<file path="src/rtl/paddle_ctrl.sv">
// Paddle position controller: single step on a button press, auto-repeat after a hold delay.
// Optional build macro PADDLE_ACCEL_EN doubles the repeat step after ACCEL_FRAMES repeat steps.
module paddle_ctrl #(
   parameter int SCREEN_H     = 480,
   parameter int PADDLE_H     = 64,
   parameter int STEP         = 4,
   parameter int REPEAT_DELAY = 15,
   parameter int ACCEL_FRAMES = 8
) (
   input  logic       clk,
   input  logic       reset,
   input  logic       up_q,
   input  logic       up_tick,
   input  logic       down_q,
   input  logic       down_tick,
   input  logic       frame_tick,
   output logic [9:0] paddle_y,
   output logic       moving,
   output logic       at_top,
   output logic       at_bottom,
   output logic [1:0] fsm_state
);

   localparam logic [10:0] YMAX      = 11'(SCREEN_H - PADDLE_H);
   localparam logic [9:0]  Y_RESET   = 10'((SCREEN_H - PADDLE_H) / 2);
   localparam logic [5:0]  HOLD_LAST = 6'(REPEAT_DELAY - 1);

   // fsm_state encoding: 0 = IDLE, 1 = HOLD, 2 = REPEAT
   localparam logic [1:0] S_IDLE   = 2'd0;
   localparam logic [1:0] S_HOLD   = 2'd1;
   localparam logic [1:0] S_REPEAT = 2'd2;

   if (REPEAT_DELAY < 1 || REPEAT_DELAY > 64 || ACCEL_FRAMES < 1 || STEP < 1) begin : g_param_check
      $error("paddle_ctrl: parameter out of range");
   end

   logic [1:0]  state;
   logic        dir;
   logic [5:0]  hold_cnt;
   logic        latched_q;
   logic        opposite_q;
   logic        step_dir;
   logic [10:0] step_amt;
   logic [10:0] y_ext;
   logic [10:0] y_sum;
   logic [10:0] y_diff;
   logic [9:0]  stepped_y;

   assign latched_q  = dir ? down_q : up_q;
   assign opposite_q = dir ? up_q : down_q;

`ifdef PADDLE_ACCEL_EN
   localparam int ACW = $clog2(ACCEL_FRAMES + 1);
   localparam logic [ACW-1:0] ACCEL_LAST = ACW'(ACCEL_FRAMES);

   logic [ACW-1:0] accel_cnt;

   assign step_amt = (state == S_REPEAT && accel_cnt >= ACCEL_LAST) ? 11'(2 * STEP) : 11'(STEP);

   // Counts repeat steps within one REPEAT episode; any return to IDLE restarts it.
   always_ff @(posedge clk or negedge reset) begin
      if (!reset) begin
         accel_cnt <= '0;
      end else if (state != S_REPEAT) begin
         accel_cnt <= '0;
      end else if (frame_tick && latched_q && !opposite_q && accel_cnt != ACCEL_LAST) begin
         accel_cnt <= accel_cnt + 1'b1;
      end
   end
`else
   assign step_amt = 11'(STEP);
`endif

   // Saturating step; the IDLE press step takes its direction from the tick itself.
   always_comb begin
      step_dir  = (state == S_IDLE) ? down_tick : dir;
      y_ext     = {1'b0, paddle_y};
      y_sum     = y_ext + step_amt;
      y_diff    = y_ext - step_amt;
      stepped_y = paddle_y;
      if (step_dir) begin
         stepped_y = (y_sum > YMAX) ? YMAX[9:0] : y_sum[9:0];
      end else begin
         stepped_y = (y_ext < step_amt) ? 10'd0 : y_diff[9:0];
      end
   end

   always_ff @(posedge clk or negedge reset) begin
      if (!reset) begin
         state    <= S_IDLE;
         dir      <= 1'b0;
         hold_cnt <= '0;
         paddle_y <= Y_RESET;
      end else begin
         case (state)
            S_IDLE: begin
               if (up_tick ^ down_tick) begin
                  dir      <= down_tick;
                  paddle_y <= stepped_y;
                  hold_cnt <= '0;
                  state    <= S_HOLD;
               end
            end
            S_HOLD: begin
               if (!latched_q || opposite_q) begin
                  state <= S_IDLE;
               end else if (frame_tick) begin
                  if (hold_cnt == HOLD_LAST) begin
                     state <= S_REPEAT;
                  end else if (hold_cnt != 6'h3f) begin
                     hold_cnt <= hold_cnt + 6'd1;
                  end
               end
            end
            S_REPEAT: begin
               if (!latched_q || opposite_q) begin
                  state <= S_IDLE;
               end else if (frame_tick) begin
                  paddle_y <= stepped_y;
               end
            end
            default: state <= S_IDLE;
         endcase
      end
   end

   assign moving    = (state == S_REPEAT);
   assign at_top    = (paddle_y == 10'd0);
   assign at_bottom = (paddle_y == YMAX[9:0]);
   assign fsm_state = state;

endmodule

</file>
<file path="config.mk">
export PLATFORM = ihp-sg13g2
export DESIGN_NAME = paddle_ctrl
export DESIGN_NICKNAME = d
export VERILOG_FILES = /design/src/rtl/paddle_ctrl.sv
export SDC_FILE = /design/constraint.sdc
export NUM_CORES = 1
export LEC_CHECK = 0
export ABC_AREA = 1
export BUFFER_PORTS_ARGS = -buffer_cell sg13g2_buf_2
export CAP_MARGIN = 20
export CORE_MARGIN = 20
export CORE_UTILIZATION = 40
export DETAILED_ROUTE_END_ITERATION = 8
export SYNTH_ARGS = -nofsm -noshare
export SYNTH_HDL_FRONTEND = slang
export SYNTH_SLANG_ARGS = --single-unit
</file>
<file path="constraint.sdc">
create_clock -name clk -period 2.45 [get_ports clk]
set_input_delay 0.49 -clock clk [delete_from_list [all_inputs] [get_ports clk]]
set_output_delay 0.49 -clock clk [all_outputs]
set_load 0.05 [all_outputs]
</file>
# Word level (Yosys, flattened, before mapping)

Cells that the tools add are included.

Register bits: 19
Bits in latches: 0
Bits in writable memories: 0
Bits in read-only memories: 0
Output and inout bits: 15
Memories: 0

$add $sub $neg: 3
Multiply operators: 0
Div/mod/pow operators: 0
Magnitude comparators: 2
Eq/ne operators: 15
Shift operators: 0
Muxes and demuxes: 22
Bitwise gates (word level): 1
Reduce and logical (&&, ||, !) cells: 10

Operators by type and width:

| cell                                                            | count |
|---|---|
| two-way mux 10 bit                                              | 6 |
| two-way mux 6 bit                                               | 5 |
| case mux 10 bit (2 select lines)                                | 1 |
| != test 2 bit (second input constant)                           | 6 |
| case mux 6 bit (2 select lines)                                 | 1 |
| adder 10 x 3 -> 11 bit (second input constant)                  | 1 |
| greater-than comparator 11 x 9 -> 1 bit (second input constant) | 1 |
| equality test 10 x 9 -> 1 bit (second input constant)           | 1 |
| logical NOT 10 bit                                              | 1 |
| < comparator 10 x 3 -> 1 bit (second input constant)            | 1 |
| two-way mux 2 bit                                               | 5 |
| subtractor 10 x 3 -> 10 bit (second input constant)             | 1 |
| AND reduction 4 bit                                             | 2 |
| adder 6 x 1 -> 6 bit (second input constant)                    | 1 |
| equality test 6 x 4 -> 1 bit (second input constant)            | 1 |
| != test 3 bit (second input constant)                           | 2 |
| != test 6 bit (second input constant)                           | 1 |
| case mux 2 bit (3 select lines)                                 | 1 |
| AND reduction 6 bit                                             | 1 |
| != test 2 x 1 -> 1 bit (second input constant)                  | 2 |
| nonzero test 2 bit                                              | 2 |
| two-way mux 1 bit                                               | 3 |
| equality test 2 x 1 -> 1 bit (second input constant)            | 1 |
| equality test 2 bit (second input constant)                     | 1 |
| other kinds (5)                                                 | 5 |

# Logic depth before layout (Yosys ltp)

Gate-level depths: netlist of the first run.

Depth in word-level cells: 7
Depth in mapped cells: 11

# Worst setup path after synthesis of the first run

OpenSTA, ideal clock, no wires.

Path kind: register to output
From: reg paddle_y[7]
To: out at_bottom
Arrival time: 1.066 ns
Required time: 1.960 ns
Slack: 0.894 ns
Stages on the path, launching flop included: 4
Path buffers: 0
Path through: dfrbpq_1 > inv_1 > nand4_1 > nor3_1

Word-level cells in the longest chain between the ends: 1

Ends and longest elaborated chain:

| item                          | RTL line | source |
|---|---|---|
| start, declared               | 17       | `output logic [9:0] paddle_y,` |
| start signal, assigned        | 99       | `paddle_y <= stepped_y;` |
| start signal, assigned        | 119      | `paddle_y <= stepped_y;` |
| equality test 10 x 9 -> 1 bit | 129      | `assign at_bottom = (paddle_y == YMAX[9:0]);` |
| end, declared                 | 20       | `output logic at_bottom,` |

Every way passes these cells.

# Worst setup path after layout of the first run

From: reg paddle_y[4]
To: out at_top

Word-level cells in the longest chain between the ends: 1

Ends and longest elaborated chain:

| item               | RTL line | source |
|---|---|---|
| logical NOT 10 bit | 128      | `assign at_top = (paddle_y == 10'd0);` |
| end, declared      | 19       | `output logic at_top,` |

Every way passes these cells.

==> results.toml, run 1 <==
[outcome]
run_status = "finished, final reports clean"

[logic_synthesis]
synthXorXnorAreaFrac = 0.0328
synth_comb_area_leader = "simple AND/OR/NAND/NOR gates"
synthSimpleGateAreaFrac = 0.420
synth-seq-cells = 17
synth-seq-area-share = 0.376
syn-instance-count = 170
post_synth_instance_area_mm2 = 0.00222
synth_area_per_cell_um2 = 13.0
post_synth_mux_area_share = 0
yosysUniqueCellTypes = 26
complex_gate_fraction_of_the_synthesized_area = 0.0942
ys.warnings.count = 1

[worst_setup_path]
r2r_end = "hold_cnt[0]"
number_of_buffers_and_inverters_on_the_critical_path = 3
critical_path.max_fanout = 4
criticalPathCategory = "flop to output port"
cp.required_ps = 1960
path_depth = 7
r2r_start = "hold_cnt[1]"
critical_path.max_stage_delay_ps = 250
cpMostUsedCell = "nand2_2"
critical_path_launch_point = "paddle_y[4]"
timing.critical_path.to_type = "output port"
path_cells = "inv_4 -> nor3_2 -> nand2_2 -> nor2_2 -> nand2_2 -> inv_1 -> buf_2"
worst_reg2reg_path_depth = 11
reg2reg_setup_slack_ps = 1190
worst_ep_arrival_time_ps = 1070
startpoint_type = "flop"
crit_path_end = "at_top"
kind_of_cell_adding_the_most_delay_to_the_critical_path = "simple AND/OR/NAND/NOR gates"
worst_path_max_delay_cell = "dfrbpq_1"

[clocking]
cts.sinks = 17
worst_skew_pair.late_latency_ps = 180
cts_hold_buffers = 0
cts_tree = "built"
postCtsSetupBuffers = 0
cts.repair.resized = 0
ctsHtreeMaxLevel = 2
clkSlewWorstSetupHoldPaths_ps = 40
ctsRootBufferMaster = "buf_4"
cts_buffers = 5
worst_case_clock_buffer_depth = 2

[floorplanning]
design.portCount = 22
placementRows = 18
floorplan.die_area_mm2 = 0.0131
fp.dieH_um = 114
core_area_mm2 = 0.00503
well_tap_count = 0
chipWidth_um = 114
initial_utilization = 0.440

[sta]
setup_viol_count_final = 0
transition_time_of_the_tightest_slew_check_pin_ps = 230
fmax_mhz = 639
timing.max_slew.rel_slack = 0.908
final.min_clock_period_ps = 1560
setup_tns_ps = 0
pins_over_their_fanout_limit = 0
layout_worst_path_cycle_share = 0.639
finalHoldViolations = 0
grt_setup_unrepaired = "false"
fin_skew_ps = 4.56
slew_limit_fails = 0

[global_routing]
remaining_global_route_overflow = 0
grt_antenna_before_repair = 0
first_global_vias = 1144
track_usage = 0.0469
grt_start_max_net_pins = 9
grt_first_pass_wirelength_um = 6820

[drt]
dr.first_iter.drc_count = 50
ant_nets = 0
wl_um = 3980
num_vias = 1152
post_drt_wl_per_cell_um = 20.0
count_of_unresolved_drc_violations_after_routing = 0
detail_route.first_pass.iterations = 4
detail_route.vias_per_cell = 5.79

[flow_run]
max_cap_viol_count = 0

[finish]
finalNetCount = 205
layout.cell_area.non_filler_mm2 = 0.00247
num_antenna_cells = 0
post_route_cells_drive_above_1_share = 0.276
area_delta_synth_final_pct = 11.4

[pwr]
peakVddDrop_uv = 3540
power.combinational.fraction = 0.460
cellInternalPower_uw = 787
share_clk_of_total_power = 0.108
switching_power_uw = 559
power.static_leakage_nw = 168
pwr-share-seq = 0.432
pwr_per_cell_area_mw_per_mm2 = 545
p_sw_frac = 0.415

[place]
port_buffers = 19
dpl_wire_length_um = 3280
postPlaceCellArea_mm2 = 0.00238
gp_congestion = 0.499

[worst_hold_path]
hold_path_class = "flop to flop"
[power groups by stage]
stage	clock network [mW]	logic (mW)	registers, mW
final	0.145	0.619	0.581
after CTS	0.150	0.622	0.581
after global routing	0.165	0.685	0.591
after detailed placement	0	0.619	0.585
after floorplan	0	0.431	0.636
after global placement	0	0.601	0.582
[how the worst min path moves through the flow]
stage | from | end | slack, ps | depth (start not counted)
2_1_floorplan | hold_cnt[2] | hold_cnt[2] | 280 | 2
3_3_place_gp | hold_cnt[1] | hold_cnt[1] | 310 | 2
3_5_place_dp | hold_cnt[4] | hold_cnt[4] | 320 | 2
4_1_cts | hold_cnt[4] | hold_cnt[4] | 330 | 2
5_1_grt | dir | dir | 350 | 2
6_report | dir | dir | 330 | 2
[layer usage]
metal   vias to the layer above  share of wire  routed length (µm)  GRT usage
Metal4                        0          0.038                 150    0.00112
Metal1                      614              -                   -          -
Metal2                      501           0.50                2000      0.117
Metal5                        -              0                   0          0
Metal3                       37           0.46                1830     0.0749
[flip-flops by register name, indices dropped and copies added, names as in the netlist]
name       cells
dir            1
fsm_state      2
hold_cnt       6
paddle_y       8
[cells in the final DEF, fill, tap and decap left out]
cell,count
inv_1,18
buf_4,5
nand2b_1,6
or2_2,1
a21oi_2,1
o21ai_1,13
inv_2,1
nor3_2,2
xnor2_1,5
nand4_1,6
nor2b_2,2
nor2_2,7
inv_4,2
buf_1,5
nand2_2,15
nand3b_1,3
nor3_1,2
nand3_1,8
tielo,2
nor2_1,13
nand2_1,36
buf_2,19
nor2b_1,2
a21o_1,1
dfrbpq_1,17
a21oi_1,7
[tightest hold or removal path: stages (launching register included)]
cell      delay, ps
dfrbpq_1        200
inv_2            40
o21ai_1          60
[cell usage after synthesis]
library cell  count  share of area
dfrbpq_1         17           0.38
or2_2             1         0.0049
inv_2             1         0.0033
buf_4             1         0.0066
a21oi_1           7          0.029
nand2_2          15          0.074
tielo             1         0.0033
a21oi_2           1         0.0066
o21ai_1          13          0.053
nor3_2            2          0.015
nor2b_1           2         0.0082
nor2b_2           2          0.011
nor2_1           13          0.043
nand4_1           6          0.029
nand3b_1          3          0.017
nand2b_1          6          0.025
nand3_1           8          0.033
nor2_2            7          0.034
xnor2_1           5          0.033
inv_1            15          0.037
buf_8             1          0.011
nand2_1          36           0.12
a21o_1            1         0.0057
buf_1             2         0.0066
inv_4             2         0.0098
nor3_1            2         0.0082
[stage by stage]
step	hold WS [ps]	power [mW]	setup WS, ps	instances	utilization
3_3_place_gp	314	1.18	1010	191	0.473
5_1_grt	349	1.44	787	199	0.491
4_1_cts	329	1.35	876	199	0.491
3_5_place_dp	317	1.20	948	191	0.473
6_report	328	1.35	885	199	0.491
2_1_floorplan	285	1.07	894	171	-
[area by class of cell]
type                    count  area (µm²)
flip-flops and latches     17         833
fillers                   316        2560
clock buffers               5        72.6
multi-input cells         130        1210
repair buffers             24         209
inverters                  18         111
clock inverters             3        16.3
tie cells                   2        14.5
[cell families after synthesis]
| kind of cell | count (synthesis) |
|---|---|
| AND/OR/NAND/NOR | 103 |
| flip-flops | 17 |
| XOR/XNOR | 5 |
| buffers and inverters | 22 |
| AO/OA/AOI/OAI | 22 |
| other | 1 |
(Power assumes the default switching activity.)
==> inputs of run 2 (changes only) <==
clock period = 1.6 ns   (was 2.45 ns; I/O delays follow)
==> run 2 against run 1 <==
  * Setup slack got worse by 670 ps
  * Register-to-register slack got worse by 820 ps
  * Sequential share of layout area did not move
  * Cell count unchanged
  * Critical path depth stayed put
  * Global-route usage up 0.057 points
  * Wire length down 0.68%
  * Sequential power rose by 54%
  * Worst hold slack worse by 3.6 ps
  * Critical endpoint unchanged
==> results.toml, run 2 (synthesis results as in run 1) <==
[worst_setup_path]
critical_path.max_fanout = 4
cp.required_ps = 1280
worst_ep_arrival_time_ps = 1060
cpMostUsedCell = "nand2_2"
critical_path.max_stage_delay_ps = 250
kind_of_cell_adding_the_most_delay_to_the_critical_path = "simple AND/OR/NAND/NOR gates"
path_depth = 7
number_of_buffers_and_inverters_on_the_critical_path = 3
r2r_start = "hold_cnt[0]"
path_cells = "inv_4 -> nor3_2 -> nand2_2 -> nor2_2 -> nand2_2 -> inv_1 -> buf_2"
criticalPathCategory = "flop to output port"
timing.critical_path.to_type = "output port"
critical_path_launch_point = "paddle_y[4]"
worst_reg2reg_path_depth = 11
startpoint_type = "flop"
worst_path_max_delay_cell = "dfrbpq_1"

[clocking]
ctsRootBufferMaster = "buf_4"
cts_buffers = 5
clkSlewWorstSetupHoldPaths_ps = 40
cts.sinks = 17
worst_skew_pair.late_latency_ps = 180
worst_case_clock_buffer_depth = 2
cts_tree = "built"
ctsHtreeMaxLevel = 2
cts_hold_buffers = 0
cts.repair.resized = 0
postCtsSetupBuffers = 0

[finish]
most-common-layout-cells = "36 x nand2_1, 19 x buf_2, 18 x inv_1"
largest_register = "paddle_y"
num_antenna_cells = 0
fill_cells = 324
post_route_cells_drive_above_1_share = 0.276
fin_util = 0.491
layout.cells.most_common = "nand2_1"
number_of_flip_flops_in_the_largest_register = 8
area_delta_synth_final_pct = 11.4
finalNetCount = 205

[place]
gp_congestion = 0.496
port_buffers = 19
dpl_wire_length_um = 3180

[floorplanning]
fp.dieH_um = 114
initial_utilization = 0.440
floorplan.die_area_mm2 = 0.0131
well_tap_count = 0
placementRows = 18
chipWidth_um = 114
core_area_mm2 = 0.00503
design.portCount = 22

[sta]
fin_skew_ps = 2.75
finalHoldViolations = 0
setup_viol_count_final = 0
setup_tns_ps = 0
slew_limit_fails = 0
layout_worst_path_cycle_share = 0.864
timing.max_slew.rel_slack = 0.902
final.min_clock_period_ps = 1380
transition_time_of_the_tightest_slew_check_pin_ps = 246
grt_setup_unrepaired = "false"
pins_over_their_fanout_limit = 0
fmax_mhz = 723

[drt]
post_drt_wl_per_cell_um = 19.8
metal4_wirelength_um = 73
count_of_unresolved_drc_violations_after_routing = 0
detail_route.wirelength.metal2_um = 2050
ant_nets = 0
dr.first_iter.drc_count = 36
wl_um = 3950
detail_route.vias_per_cell = 5.72
detailroute.wirelength.metal3_um = 1830
detail_route.first_pass.iterations = 4
num_vias = 1139

[global_routing]
remaining_global_route_overflow = 0
grt_antenna_before_repair = 0
grt_first_pass_wirelength_um = 6850
track_usage = 0.0474
first_global_vias = 1166
grt_start_max_net_pins = 9

[pwr]
switching_power_uw = 847
power.combinational.fraction = 0.455
pwr-share-seq = 0.436
design_power_total_mw = 2.05
p_sw_frac = 0.413
peakVddDrop_uv = 5520
power.static_leakage_nw = 167
cellInternalPower_mw = 1.20
share_clk_of_total_power = 0.108
pwr_per_cell_area_mw_per_mm2 = 831

[flow_run]
max_cap_viol_count = 0

[worst_hold_path]
worstHoldPathCells = 3
hold_path.startpoint = "down_tick"
hold_path_class = "input port to flop"

[outcome]
run_status = "finished, final reports clean"
run 2: cell type report:
cell class / instances / area, µm² / share of cell area
multi-input combinational: 130 / 1210 / 0.491
tie: 2 / 14.5 / 0.00588
sequential: 17 / 833 / 0.338
inverter: 18 / 111 / 0.0449
timing repair buffer: 24 / 209 / 0.0846
clock buffer: 5 / 72.6 / 0.0294
clock inverter: 3 / 16.3 / 0.00662
run 2: worst paths after layout:
path	to	slack (ps)
worst min-delay path	dir	320
worst max-delay path	at_top	220
max in group asynchronous	paddle_y[9]	1000
min in group asynchronous	hold_cnt[4]	370
worst min register to register	hold_cnt[1]	320
worst max register to register	hold_cnt[2]	370
run 2: worst min-delay path, cell delays in order:
cell and delay [ps]:
buf_2 70, nand2_1 40, o21ai_1 40
run 2: stage by stage:
step / hold slack, ps / instances / worst slack [ps] / instance area, µm²
after floorplan: 285 / 171 / 214 / 2220
after global placement: 308 / 191 / 329 / 2380
after detailed placement: 316 / 191 / 249 / 2380
after CTS: 319 / 199 / 205 / 2470
after global routing: 312 / 199 / 105 / 2470
final: 325 / 199 / 218 / 2470
run 2: per-layer routing:
metal	global-route usage	part of all wire	vias to the layer above
Metal1	-	-	614
Metal2	0.120	0.52	504
Metal3	0.0749	0.46	21
Metal4	0.000747	0.018	0
Metal5	0	0	-
run 2: power groups by stage:
stage / sequential, mW / combinational, mW / clock [mW]
after floorplan: 0.974 / 0.660 / 0
after global placement: 0.895 / 0.921 / 0
after detailed placement: 0.900 / 0.939 / 0
after CTS: 0.895 / 0.940 / 0.227
after global routing: 0.909 / 1.05 / 0.251
final: 0.895 / 0.934 / 0.222
==> inputs of run 3 (changes only) <==
ABC_AREA = 0   (was 1)
==> run 3 against run 2 <==
  * Clock skew up 2.0 ps
  * Setup slack gained 37 ps
  * Combinational power down 26%
  * Sequential power decreased by 11%
  * Clock power rose by 5%
  * Critical endpoint unchanged
==> results.toml, run 3 <==
[outcome]
run_status = "finished, final reports clean"

[clocking]
cts_hold_buffers = 0
cts_tree = "built"
postCtsSetupBuffers = 0
worst_case_clock_buffer_depth = 2
worst_skew_pair.late_latency_ps = 190
cts_buffers = 5
clkSlewWorstSetupHoldPaths_ps = 40
ctsHtreeMaxLevel = 2
cts.repair.resized = 0
ctsRootBufferMaster = "buf_4"
cts.sinks = 17

[logic_synthesis]
synth-seq-area-share = 0.362
library_cell_with_the_highest_instance_count_after_synthesis = "nor2_1"
synthTopCellsByCount = "18 x nor2_1, 17 x dfrbpq_1, 14 x o21ai_1"
yosysUniqueCellTypes = 35
netlist.area_leader.share = 0.362
syn-instance-count = 160
complex_gate_fraction_of_the_synthesized_area = 0.184
post_synth_mux_area_share = 0.0567
ys.flop_type = "dfrbpq_1"
synth_area_per_cell_um2 = 14.4
synthXorXnorAreaFrac = 0.00630
post_synth_main_area_contributors = "dfrbpq_1 36%, nor2_1 5.7%, o21ai_1 5.5%, a21o_1 4.4%, a21oi_1 3.9%"
post-synth-top-area-cell = "dfrbpq_1"
post_synth_instance_area_mm2 = 0.00230
synth_comb_area_leader = "simple AND/OR/NAND/NOR gates"
ys.warnings.count = 1
synthSimpleGateAreaFrac = 0.312
synth-seq-cells = 17

[drt]
detail_route.first_pass.iterations = 4
count_of_unresolved_drc_violations_after_routing = 0
wl_um = 4620
detail_route.vias_per_cell = 6.69
dr.first_iter.drc_count = 101
num_vias = 1251
post_drt_wl_per_cell_um = 24.7
ant_nets = 0

[global_routing]
use_metal3 = 0.0803
track_usage = 0.0484
grt_antenna_before_repair = 0
globalRoute.busiestLayer = "Metal2"
first_global_vias = 1254
groute.layer.metal2.usage = 0.118
grt_first_pass_wirelength_um = 7420
remaining_global_route_overflow = 0
use_metal4 = 0
grt_start_max_net_pins = 9

[floorplanning]
initial_utilization = 0.425
well_tap_count = 0
placementRows = 19
core_area_mm2 = 0.00541
chipWidth_um = 116
floorplan.die_area_mm2 = 0.0134
design.portCount = 22
fp.dieH_um = 116

[worst_setup_path]
critical_path.max_stage_delay_ps = 230
reg2reg_setup_slack_ps = 370
path_cells = "nor2b_1 -> nand3_1 -> nor2_1 -> buf_2"
critical_path.max_fanout = 5
startpoint_type = "flop"
cp.required_ps = 1280
r2r_end = "paddle_y[8]"
worst_reg2reg_path_depth = 6
timing.critical_path.to_type = "output port"
worst_ep_arrival_time_ps = 1020
worst_path_max_delay_cell = "dfrbpq_1"
criticalPathCategory = "flop to output port"
r2r_start = "fsm_state[0]"

[place]
gp_congestion = 0.513
port_buffers = 19
place.detailed.instances = 179
dpl_wire_length_um = 3450
postPlaceCellArea_mm2 = 0.00242

[finish]
layout.cell_area.non_filler_mm2 = 0.00251
combined_area_of_the_multi_input_logic_cells_mm2 = 0.00130
layout.cells.most_common = "buf_2"
area_delta_synth_final_pct = 9.06
fill_cells = 332
finalNetCount = 193
number_of_flip_flops_in_the_largest_register = 8
largest_register = "paddle_y"
post_route_cells_drive_above_1_share = 0.209
fin_util = 0.464
num_antenna_cells = 0
most-common-layout-cells = "19 x buf_2, 18 x nor2_1, 17 x dfrbpq_1"
area.sequential_um2 = 833
stdcell_count = 187

[flow_run]
max_cap_viol_count = 0

[pwr]
peakVddDrop_uv = 3210
pwr_per_cell_area_mw_per_mm2 = 683
power.static_leakage_nw = 190

[sta]
setup_viol_count_final = 0
setup_tns_ps = 0
finalHoldViolations = 0
fmax_mhz = 744
fin_skew_ps = 4.72
slew_limit_fails = 0
final.min_clock_period_ps = 1340
timing.max_slew.rel_slack = 0.870
grt_setup_unrepaired = "false"
pins_over_their_fanout_limit = 0
layout_worst_path_cycle_share = 0.840
transition_time_of_the_tightest_slew_check_pin_ps = 326

[worst_hold_path]
hold_path_class = "input port to async pin"
-- run 3: changes by cell type in the layout (fill, tap and decap cells not counted), sizes merged, moves of 4 or more --
cell and change:
mux2 +7, a21o +8, nand2 -38, and2 +4, xnor2 -5, inv -7
-- run 3: through the flow --
| stage | hold slack [ps] | setup slack [ps] | power [mW] |
|---|---|---|---|
| 6_report | 327 | 255 | 1.72 |
| 5_1_grt | 313 | 166 | 1.81 |
| 4_1_cts | 320 | 254 | 1.72 |
| 3_5_place_dp | 316 | 232 | 1.48 |
| 3_3_place_gp | 308 | 284 | 1.47 |
| 2_1_floorplan | 284 | 245 | 1.36 |
-- run 3: report_power, final --
group | internal (mW) | switching (mW) | total [mW]
combinational | 0.244 | 0.442 | 0.687
sequential | 0.711 | 0.0864 | 0.798
clock | 0.120 | 0.111 | 0.232
total | 1.08 | 0.640 | 1.72
-- run 3: layout make-up --
cell class                 instances  area share
clock buffer                       5      0.0289
clock inverter                     3     0.00650
inverter                          11      0.0238
multi-input combinational        124       0.517
sequential                        17       0.332
tie                                2     0.00578
timing repair buffer              25      0.0860
-- run 3: critical path: cells and delay by family, from the launching register on --
| family | cells | cell delay [ps] |
|---|---|---|
| DFF | 1 | 230 |
| buffers and inverters | 1 | 160 |
| and+or+nand+nor | 3 | 450 |
-- run 3: logic make-up (layout without fill, tap and decap cells) --
| logic type | Yosys count | count (layout) |
|---|---|---|
| compound gates | 40 | 40 |
| xor+xnor | 1 | 1 |
| buf+inv | 18 | 44 |
| flops | 17 | 17 |
| mux | 7 | 7 |
| other cells | 1 | 2 |
| simple gates | 76 | 76 |
-- run 3: worst max-delay path by stage --
stage	start	end	slack, ps	cells after the start
after floorplan	fsm_state[1]	paddle_y[8]	240	6
after global placement	down_tick	paddle_y[8]	280	7
after detailed placement	down_tick	paddle_y[8]	230	7
after CTS	paddle_y[6]	at_top	250	4
after global routing	paddle_y[3]	at_bottom	170	4
final	paddle_y[6]	at_top	260	4
-- run 3: metal layers --
metal,share of wire,wire length (µm)
Metal2,0.49,2260
Metal3,0.47,2180
Metal4,0.037,170
Metal5,0.0017,8
